$ cat config.mk
export PLATFORM = asap7
export DESIGN_NAME = prog_loader_flat
export DESIGN_NICKNAME = d
export VERILOG_FILES = /design/src/rtl/prog_loader_pkg.sv /design/src/rtl/prog_loader_if.sv /design/src/rtl/prog_loader_byte_packer.sv /design/src/rtl/prog_loader.sv /design/src/flat_wrapper.sv
export SDC_FILE = /design/constraint.sdc
export NUM_CORES = 1
export LEC_CHECK = 0
export CORE_MARGIN = 2
export CORE_UTILIZATION = 49
export CORNER = WC
export CTS_CLUSTER_DIAMETER = 40
export CTS_CLUSTER_SIZE = 16
export DETAILED_ROUTE_END_ITERATION = 12
export DONT_BUFFER_PORTS = 1
export PLACE_DENSITY = 0.75
export SLEW_MARGIN = 20
export SYNTH_ARGS = -nofsm -noshare
export SYNTH_HDL_FRONTEND = slang
export SYNTH_SLANG_ARGS = --single-unit
$ cat constraint.sdc
# times in ps, capacitances in fF
create_clock -name clk -period 530 [get_ports clk]
set_clock_uncertainty 10 [all_clocks]
set_input_delay 106 -clock clk [delete_from_list [all_inputs] [get_ports clk]]
set_output_delay 106 -clock clk [all_outputs]
set_load 0.5 [all_outputs]
$ cat src/rtl/prog_loader_pkg.sv
// loader_pkg: shared types and constants for the boot-time program loader.
//   - state_t      : loader FSM states (S_CSUM only exists with LOADER_CHECKSUM_EN)
//   - HDR_BYTES    : header length in bytes (count[15:0], pc[15:0])
//   - LOADER_ADDR_W / LOADER_DATA_W : default memory geometry
//   - CSUM_INIT    : seed of the running payload XOR
//   - hdr_bad()    : header legality check (count range, pc range)
// Optional feature macro: LOADER_CHECKSUM_EN
package loader_pkg;

  localparam int         HDR_BYTES     = 4;
  localparam int         LOADER_ADDR_W = 11;
  localparam int         LOADER_DATA_W = 32;
  localparam logic [7:0] CSUM_INIT     = 8'h00;

`ifdef LOADER_CHECKSUM_EN
  typedef enum logic [3:0] {
    S_CNT0 = 4'd0,
    S_CNT1 = 4'd1,
    S_PC0  = 4'd2,
    S_PC1  = 4'd3,
    S_DATA = 4'd4,
    S_WR   = 4'd5,
    S_CSUM = 4'd6,
    S_DONE = 4'd7,
    S_ERR  = 4'd8
  } state_t;
`else
  typedef enum logic [3:0] {
    S_CNT0 = 4'd0,
    S_CNT1 = 4'd1,
    S_PC0  = 4'd2,
    S_PC1  = 4'd3,
    S_DATA = 4'd4,
    S_WR   = 4'd5,
    S_DONE = 4'd7,
    S_ERR  = 4'd8
  } state_t;
`endif

  // A header is illegal when the word count exceeds the memory depth
  // or the start PC has bits set above the word-address width.
  function automatic logic hdr_bad(input logic [15:0] count,
                                   input logic [15:0] pc,
                                   input int          addr_w);
    logic [31:0] depth;
    depth = 32'd1 << addr_w;
    return ({16'd0, count} > depth) || (({16'd0, pc} >> addr_w) != 32'd0);
  endfunction

endpackage

$ cat src/rtl/prog_loader_if.sv
// prog_loader_if: byte-stream input and memory port A of the program loader.
//   in_valid/in_data/in_ready : byte stream (valid/ready)
//   mem_wren/mem_addr/mem_data: write side of instruction memory port A
// Modports: master = loader side, slave = stream source / memory side.
interface prog_loader_if #(
  parameter int ADDR_W = 11,
  parameter int DATA_W = 32
);
  logic              in_valid;
  logic [7:0]        in_data;
  logic              in_ready;
  logic              mem_wren;
  logic [ADDR_W-1:0] mem_addr;
  logic [DATA_W-1:0] mem_data;

  modport master (
    input  in_valid, in_data,
    output in_ready, mem_wren, mem_addr, mem_data
  );

  modport slave (
    output in_valid, in_data,
    input  in_ready, mem_wren, mem_addr, mem_data
  );
endinterface

$ cat src/rtl/prog_loader_byte_packer.sv
// byte_packer: packs bytes little-endian into a DATA_W word.
//   clk, rst_n : clock, async active-low reset
//   clr        : discard partial word, restart at lane 0
//   en         : byte_in is consumed this cycle
//   byte_in    : byte to insert at the current lane
//   word       : stored partial word with byte_in already inserted (when en)
//   word_full  : en on the last lane; word is then complete
module byte_packer #(
  parameter int DATA_W = 32
) (
  input  logic              clk,
  input  logic              rst_n,
  input  logic              clr,
  input  logic              en,
  input  logic [7:0]        byte_in,
  output logic [DATA_W-1:0] word,
  output logic              word_full
);
  localparam int LANES  = DATA_W / 8;
  localparam int LANE_W = (LANES > 1) ? $clog2(LANES) : 1;

  logic [LANE_W-1:0] lane_r;
  logic [DATA_W-1:0] acc_r;

  // Insert the incoming byte into its lane; flag the final lane.
  always_comb begin
    word      = acc_r;
    word_full = 1'b0;
    if (en) begin
      word[int'(lane_r)*8 +: 8] = byte_in;
      word_full = (lane_r == LANE_W'(LANES - 1));
    end else begin
      word      = acc_r;
      word_full = 1'b0;
    end
  end

  // Lane counter and partial-word accumulator; cleared once a word completes.
  always_ff @(posedge clk or negedge rst_n) begin
    if (!rst_n) begin
      lane_r <= '0;
      acc_r  <= '0;
    end else if (clr) begin
      lane_r <= '0;
      acc_r  <= '0;
    end else if (en) begin
      if (word_full) begin
        lane_r <= '0;
        acc_r  <= '0;
      end else begin
        lane_r <= lane_r + LANE_W'(1);
        acc_r  <= word;
      end
    end
  end
endmodule

$ cat src/rtl/prog_loader.sv
// prog_loader: boot-time loader. Parses a 4-byte header (count, start PC),
// writes count little-endian packed words to memory port A at addresses
// 0..count-1, then releases the CPU with the received start PC.
//   clk, rst_n : clock, async active-low reset
//   bus        : prog_loader_if.master (byte stream in, memory port A out)
//   cpu_rst_n  : CPU reset, low until the load completes
//   start_pc   : PC handed to the CPU on release
//   done       : load complete
//   err        : malformed stream, CPU held in reset until rst_n
// Optional feature macro: LOADER_CHECKSUM_EN (trailing XOR checksum byte).
module prog_loader
  import loader_pkg::*;
#(
  parameter int ADDR_W = LOADER_ADDR_W,
  parameter int DATA_W = LOADER_DATA_W
) (
  input  logic              clk,
  input  logic              rst_n,
  prog_loader_if.master     bus,
  output logic              cpu_rst_n,
  output logic [ADDR_W-1:0] start_pc,
  output logic              done,
  output logic              err
);
`ifdef LOADER_CHECKSUM_EN
  localparam state_t S_END = S_CSUM;
`else
  localparam state_t S_END = S_DONE;
`endif

  state_t            state_r, state_s;
  logic [15:0]       count_r, count_s;
  logic [15:0]       pc_r, pc_s;
  logic [ADDR_W:0]   idx_r, idx_s;
  logic              accept_s;
  logic              ready_s;
  logic              pk_clr_s, pk_en_s, pk_full_s;
  logic [DATA_W-1:0] pk_word_s;

  logic              in_ready_r, mem_wren_r, cpu_rst_n_r, done_r, err_r;
  logic [ADDR_W-1:0] mem_addr_r, start_pc_r;
  logic [DATA_W-1:0] mem_data_r;
`ifdef LOADER_CHECKSUM_EN
  logic [7:0]        csum_r, csum_s;
`endif

  assign accept_s = bus.in_valid && in_ready_r;

  byte_packer #(.DATA_W(DATA_W)) u_packer (
    .clk      (clk),
    .rst_n    (rst_n),
    .clr      (pk_clr_s),
    .en       (pk_en_s),
    .byte_in  (bus.in_data),
    .word     (pk_word_s),
    .word_full(pk_full_s)
  );

  // Next-state and header/index bookkeeping.
  always_comb begin
    state_s  = state_r;
    count_s  = count_r;
    pc_s     = pc_r;
    idx_s    = idx_r;
    pk_clr_s = 1'b0;
    pk_en_s  = 1'b0;
`ifdef LOADER_CHECKSUM_EN
    csum_s   = csum_r;
`endif
    case (state_r)
      S_CNT0: begin
        if (accept_s) begin
          count_s[7:0] = bus.in_data;
          state_s      = S_CNT1;
        end else begin
          state_s = state_r;
        end
      end
      S_CNT1: begin
        if (accept_s) begin
          count_s[15:8] = bus.in_data;
          state_s       = S_PC0;
        end else begin
          state_s = state_r;
        end
      end
      S_PC0: begin
        if (accept_s) begin
          pc_s[7:0] = bus.in_data;
          state_s   = S_PC1;
        end else begin
          state_s = state_r;
        end
      end
      S_PC1: begin
        if (accept_s) begin
          pc_s[15:8] = bus.in_data;
          idx_s      = '0;
          pk_clr_s   = 1'b1;
`ifdef LOADER_CHECKSUM_EN
          csum_s     = CSUM_INIT;
`endif
          if (hdr_bad(count_r, pc_s, ADDR_W)) begin
            state_s = S_ERR;
          end else if (count_r == 16'd0) begin
            state_s = S_END;
          end else begin
            state_s = S_DATA;
          end
        end else begin
          state_s = state_r;
        end
      end
      S_DATA: begin
        if (accept_s) begin
          pk_en_s = 1'b1;
`ifdef LOADER_CHECKSUM_EN
          csum_s  = csum_r ^ bus.in_data;
`endif
          if (pk_full_s) begin
            state_s = S_WR;
          end else begin
            state_s = state_r;
          end
        end else begin
          state_s = state_r;
        end
      end
      S_WR: begin
        // Index is one bit wider than the address so count == depth ends cleanly.
        idx_s = idx_r + (ADDR_W + 1)'(1);
        if (32'(idx_s) == 32'(count_r)) begin
          state_s = S_END;
        end else begin
          state_s = S_DATA;
        end
      end
`ifdef LOADER_CHECKSUM_EN
      S_CSUM: begin
        if (accept_s) begin
          if (bus.in_data == csum_r) begin
            state_s = S_DONE;
          end else begin
            state_s = S_ERR;
          end
        end else begin
          state_s = state_r;
        end
      end
`endif
      S_DONE:  state_s = S_DONE;
      S_ERR:   state_s = S_ERR;
      default: state_s = S_ERR;
    endcase
  end

  // Stream acceptance is allowed in the header, data and checksum states.
  always_comb begin
    ready_s = 1'b0;
    case (state_s)
      S_CNT0, S_CNT1, S_PC0, S_PC1, S_DATA: ready_s = 1'b1;
`ifdef LOADER_CHECKSUM_EN
      S_CSUM:                               ready_s = 1'b1;
`endif
      default:                              ready_s = 1'b0;
    endcase
  end

  // FSM state and header/index registers.
  always_ff @(posedge clk or negedge rst_n) begin
    if (!rst_n) begin
      state_r <= S_CNT0;
      count_r <= 16'd0;
      pc_r    <= 16'd0;
      idx_r   <= '0;
`ifdef LOADER_CHECKSUM_EN
      csum_r  <= CSUM_INIT;
`endif
    end else begin
      state_r <= state_s;
      count_r <= count_s;
      pc_r    <= pc_s;
      idx_r   <= idx_s;
`ifdef LOADER_CHECKSUM_EN
      csum_r  <= csum_s;
`endif
    end
  end

  // Registered outputs, decoded from the next state so they align with it.
  always_ff @(posedge clk or negedge rst_n) begin
    if (!rst_n) begin
      in_ready_r  <= 1'b0;
      mem_wren_r  <= 1'b0;
      mem_addr_r  <= '0;
      mem_data_r  <= '0;
      cpu_rst_n_r <= 1'b0;
      start_pc_r  <= '0;
      done_r      <= 1'b0;
      err_r       <= 1'b0;
    end else begin
      in_ready_r  <= ready_s;
      mem_wren_r  <= (state_s == S_WR);
      cpu_rst_n_r <= (state_s == S_DONE);
      done_r      <= (state_s == S_DONE);
      err_r       <= (state_s == S_ERR);
      if (state_s == S_WR) begin
        mem_addr_r <= idx_r[ADDR_W-1:0];
        mem_data_r <= pk_word_s;
      end
      if ((state_s == S_DONE) && (state_r != S_DONE)) begin
        start_pc_r <= pc_s[ADDR_W-1:0];
      end
    end
  end

  assign bus.in_ready = in_ready_r;
  assign bus.mem_wren = mem_wren_r;
  assign bus.mem_addr = mem_addr_r;
  assign bus.mem_data = mem_data_r;
  assign cpu_rst_n    = cpu_rst_n_r;
  assign start_pc     = start_pc_r;
  assign done         = done_r;
  assign err          = err_r;
endmodule
$ cat src/flat_wrapper.sv
// flat-port wrapper written by rule: the top's interface ports become plain ports
module prog_loader_flat import loader_pkg::*;
#(
  parameter int ADDR_W = LOADER_ADDR_W,
  parameter int DATA_W = LOADER_DATA_W
)
  (clk, rst_n, cpu_rst_n, start_pc, done, err, bus_in_valid, bus_in_data, bus_in_ready, bus_mem_wren, bus_mem_addr, bus_mem_data);
  prog_loader_if #(.ADDR_W(ADDR_W), .DATA_W(DATA_W)) bus_i ();
  input  logic clk;
  input  logic rst_n;
  output logic cpu_rst_n;
  output logic [ADDR_W-1:0] start_pc;
  output logic done;
  output logic err;
  input wire logic [$bits(bus_i.in_valid)-1:0] bus_in_valid;
  input wire logic [$bits(bus_i.in_data)-1:0] bus_in_data;
  output wire logic [$bits(bus_i.in_ready)-1:0] bus_in_ready;
  output wire logic [$bits(bus_i.mem_wren)-1:0] bus_mem_wren;
  output wire logic [$bits(bus_i.mem_addr)-1:0] bus_mem_addr;
  output wire logic [$bits(bus_i.mem_data)-1:0] bus_mem_data;
  assign bus_i.in_valid = bus_in_valid;
  assign bus_i.in_data = bus_in_data;
  assign bus_in_ready = bus_i.in_ready;
  assign bus_mem_wren = bus_i.mem_wren;
  assign bus_mem_addr = bus_i.mem_addr;
  assign bus_mem_data = bus_i.mem_data;
  prog_loader #(.ADDR_W(ADDR_W), .DATA_W(DATA_W)) u_core (.clk(clk), .rst_n(rst_n), .bus(bus_i), .cpu_rst_n(cpu_rst_n), .start_pc(start_pc), .done(done), .err(err));
endmodule
==> key figures <==
Worst setup path
  • WP data arrival: 641 ps
  • Worst-case reg-to-reg path depth: 9
  • Critical path peak fanout: 4
  • Worst endpoint required time: 608 ps
  • Critical path type: reg -> reg
  • Worst r2r src: u_core.idx_r[1]
  • CP Launch Point: u_core.idx_r[1]
  • Crit path launch type: flop
  • Critical Path End Type: flop

Synth
  • Number of synthesized register bits: 126
  • Seq/Total Area, Yosys: 53.24%
  • Synthesized cell area: 89.71 um2
  • Count of different cell masters after synthesis: 33
  • Post-synthesis cell count: 604
  • Yosys warning count: 1
  • Avg Inst Size Synth: 0.1485 um2

Floorplanning
  • Die height: 17.53 um
  • Initial core utilization: 50.43%
  • Die width: 17.53 um
  • Rows: 49
  • I/O pin count: 70
  • Die footprint: 307.3 um2
  • Core ar.: 177.9 um2

Status
  • Status: finished, violations left
  • Failing checks: setup timing

Run
  • Max-cap viol count: 0

STA
  • Fin. max-slew vios: 0
  • Final worst slack: -33.20 ps
  • Worst-Margin Slew: 221.5 ps
  • Slew headroom: 30.79%
  • Hold Slack: 23.43 ps
  • Final min period: 563.2 ps
  • Crit share post-route: 106.3%
  • Unrepaired setup endpoints after global routing: true
  • Final hold vios: 0
  • Final setup viols: 12
  • F_max: 1.776 GHz

Clocking
  • Clock-pin slew on the worst setup and hold paths: 21 ps
  • TritonCTS buffer count: 17
  • CTS tree: built
  • CTS root buffer: BUFx4
  • Clock buffer depth: 2
  • Clock sinks: 126
  • Clock latency on the worst-skew pair: 122 ps
  • H-tree levels: 4

Route
  • M4 WL: 272 um
  • Initial DRT Pass Iterations: 4
  • DR WL M3: 908 um
  • Antenna viol nets, final: 0
  • Wl on M2: 625 um
  • DRC Markers: 0
  • WL/cell: 2.102 um
  • DRT Wirelength: 1856 um
  • DR vias/cell: 6.814
  • 1st-iter DRT viols: 187
  • Via count: 6,017

Power and ir drop
  • Max VDD drop: 2.062 mV
  • LEAKAGE: 1028 nW
  • Power per cell area: 6256 mW/mm2

Global routing
  • Largest net degree at the start of global routing: 127
  • Global route overflow: 0
  • First-pass GRT wire length: 2860 um
  • Vias in the first global route: 5,381
  • All-layer global routing usage: 7.287%

Placement
  • IO buf count: 0
  • DP HPWL: 1246 um
  • Placed Cells: 827
  • RePlAce Congestion: 0.5690

Worst hold path
  • Worst Hold Depth: 2
  • Worst min-delay path class: in -> reg
  • Hold_sp: bus_in_data[5]

Layout
  • Non-Filler Instances: 883
  • Synth-to-Final Area Change: 18.17%
  • Sequential cell area: 47.76 um2
  • Most frequent cells in the layout: 126 x DFFASRHQNx1, 126 x TIEHIx1, 96 x INVx1, 58 x BUFx2, 55 x NAND2x1
  • Filler cells: 879
  • Multi-input logic area: 33.78 um2
  • Ant. Diodes: 0
  • NumNets Final: 783
  • Share of post-route cells with drive strength above 1: 25.99%
layout make-up:
cell class                      instances  share of cell area (%)
Clock buffer                           25                   4.552
Clock inverter                          7                  0.5364
Inverter                               97                   4.016
Multi-Input combinational cell        331                   31.87
Sequential cell                       126                   45.06
Tap cell                               98                   2.696
Tie cell                              126                   5.199
Timing Repair Buffer                   73                   6.079
sequential cells by signal (all words and copies together) (netlist names):
name                    count
u_core.bus.in_ready         1
u_core.bus.mem_addr        11
u_core.bus.mem_data        32
u_core.bus.mem_wren         1
u_core.count_r             16
u_core.cpu_rst_n            1
u_core.err                  1
u_core.idx_r               12
u_core.pc_r                11
u_core.start_pc            11
u_core.state_r              3
u_core.u_packer.acc_r      24
u_core.u_packer.lane_r      2
stage by stage:
stage	cell area, um2	setup slack (ps)	util (%)	setup TNS, ps	power [mW]
2_1_floorplan	95.18	-36.55	-	-387.4	0.3953
3_3_place_gp	97.77	-24.79	54.96	-257.5	0.4123
3_5_place_dp	97.77	-33.81	54.96	-351.6	0.4163
4_1_cts	104.8	-27.93	58.93	-272.0	0.6622
5_1_grt	106.0	-40.31	59.59	-384.5	0.6834
6_report	106.0	-33.20	59.59	-282.7	0.6632
Yosys cell counts:
cell         count  area share, %
AND2x2          16            1.6
AND3x1          11            1.1
AND4x1           4           0.46
AND5x1           7           0.91
AO21x1          44            4.3
AO221x1          1           0.16
AO22x1           8            1.2
AO32x1           8            1.0
AOI211x1         1           0.20
AOI21x1          3           0.39
AOI22x1          1           0.16
BUFx2           41            3.3
BUFx3            3           0.29
BUFx4f           1           0.13
BUFx6f           4           0.65
DFFASRHQNx1    126             53
INVx1           97            4.7
NAND2x1         55            5.4
NOR2x1          33            3.2
NOR3x1           1           0.18
OA211x2          2           0.26
OA21x2          54            6.1
OA22x2           3           0.49
OAI21x1         15            2.0
OAI22x1          8            1.3
OR2x2            4           0.39
OR3x1           24            2.3
OR4x1            7           0.80
OR5x1            1           0.13
TIEHIx1          1          0.049
XNOR2x1          2           0.39
XNOR2x2         13            2.3
XOR2x2           5           0.89
routing by layer:
layer,vias to the layer above,global-route usage [%],share of wire [%]
M5,0,1.977,2.7
M3,446,14.03,49
M7,-,0,0
M6,0,0,0
M2,3356,16.18,34
M4,62,3.662,15
M1,2153,-,-
worst max-delay path, stage by stage (launching register included):
cell and delay [ps]:
DFFASRHQNx1 98, OR4x1 77, OR4x1 83, BUFx6f 37, AOI22x1 19, AND5x1 65
NAND2x1 31, AOI211x1 35, BUFx3 41, OA22x2 32
cells by family (layout without fill, tap and decap cells):
logic type,count (synthesis),in the layout,share of synthesized area [%]
xor gates and xnor gates,20,20,3.608
other,1,126,0.04876
buffers and inverters,146,202,9.134
and+or+nand+nor,163,163,16.41
AOI/OAI and AO/OA,148,148,17.55
DFF,126,126,53.24
final timing paths:
path | slack (ps) | to
worst max-delay path | -33 | u_core.start_pc[0]
worst min-delay path | 23 | u_core.u_packer.acc_r[21]
worst max register to register | -33 | u_core.start_pc[0]
worst min register to register | 74 | u_core.start_pc[7]
max in group asynchronous | 356 | u_core.u_packer.acc_r[9]
min in group asynchronous | 26 | u_core.bus.mem_addr[4]
power by group:
part	total, mW	leakage (nW)	switching [mW]	internal, mW
Clock	0.238	107	0.0878	0.150
Sequential	0.261	300	0.0264	0.234
Combinational	0.164	621	0.0769	0.0866
Total	0.663	1030	0.191	0.471
what timing repair did:
action / 4_1_cts / 5_1_grt
hold buffers: 13 / 4
setup endpoints to repair: 12 / 13
pin swaps: 6 / 2
endpoints found under the hold margin: 179 / 13
setup buffers: 5 / 0
No activity file was read; power rests on OpenSTA's default activity.
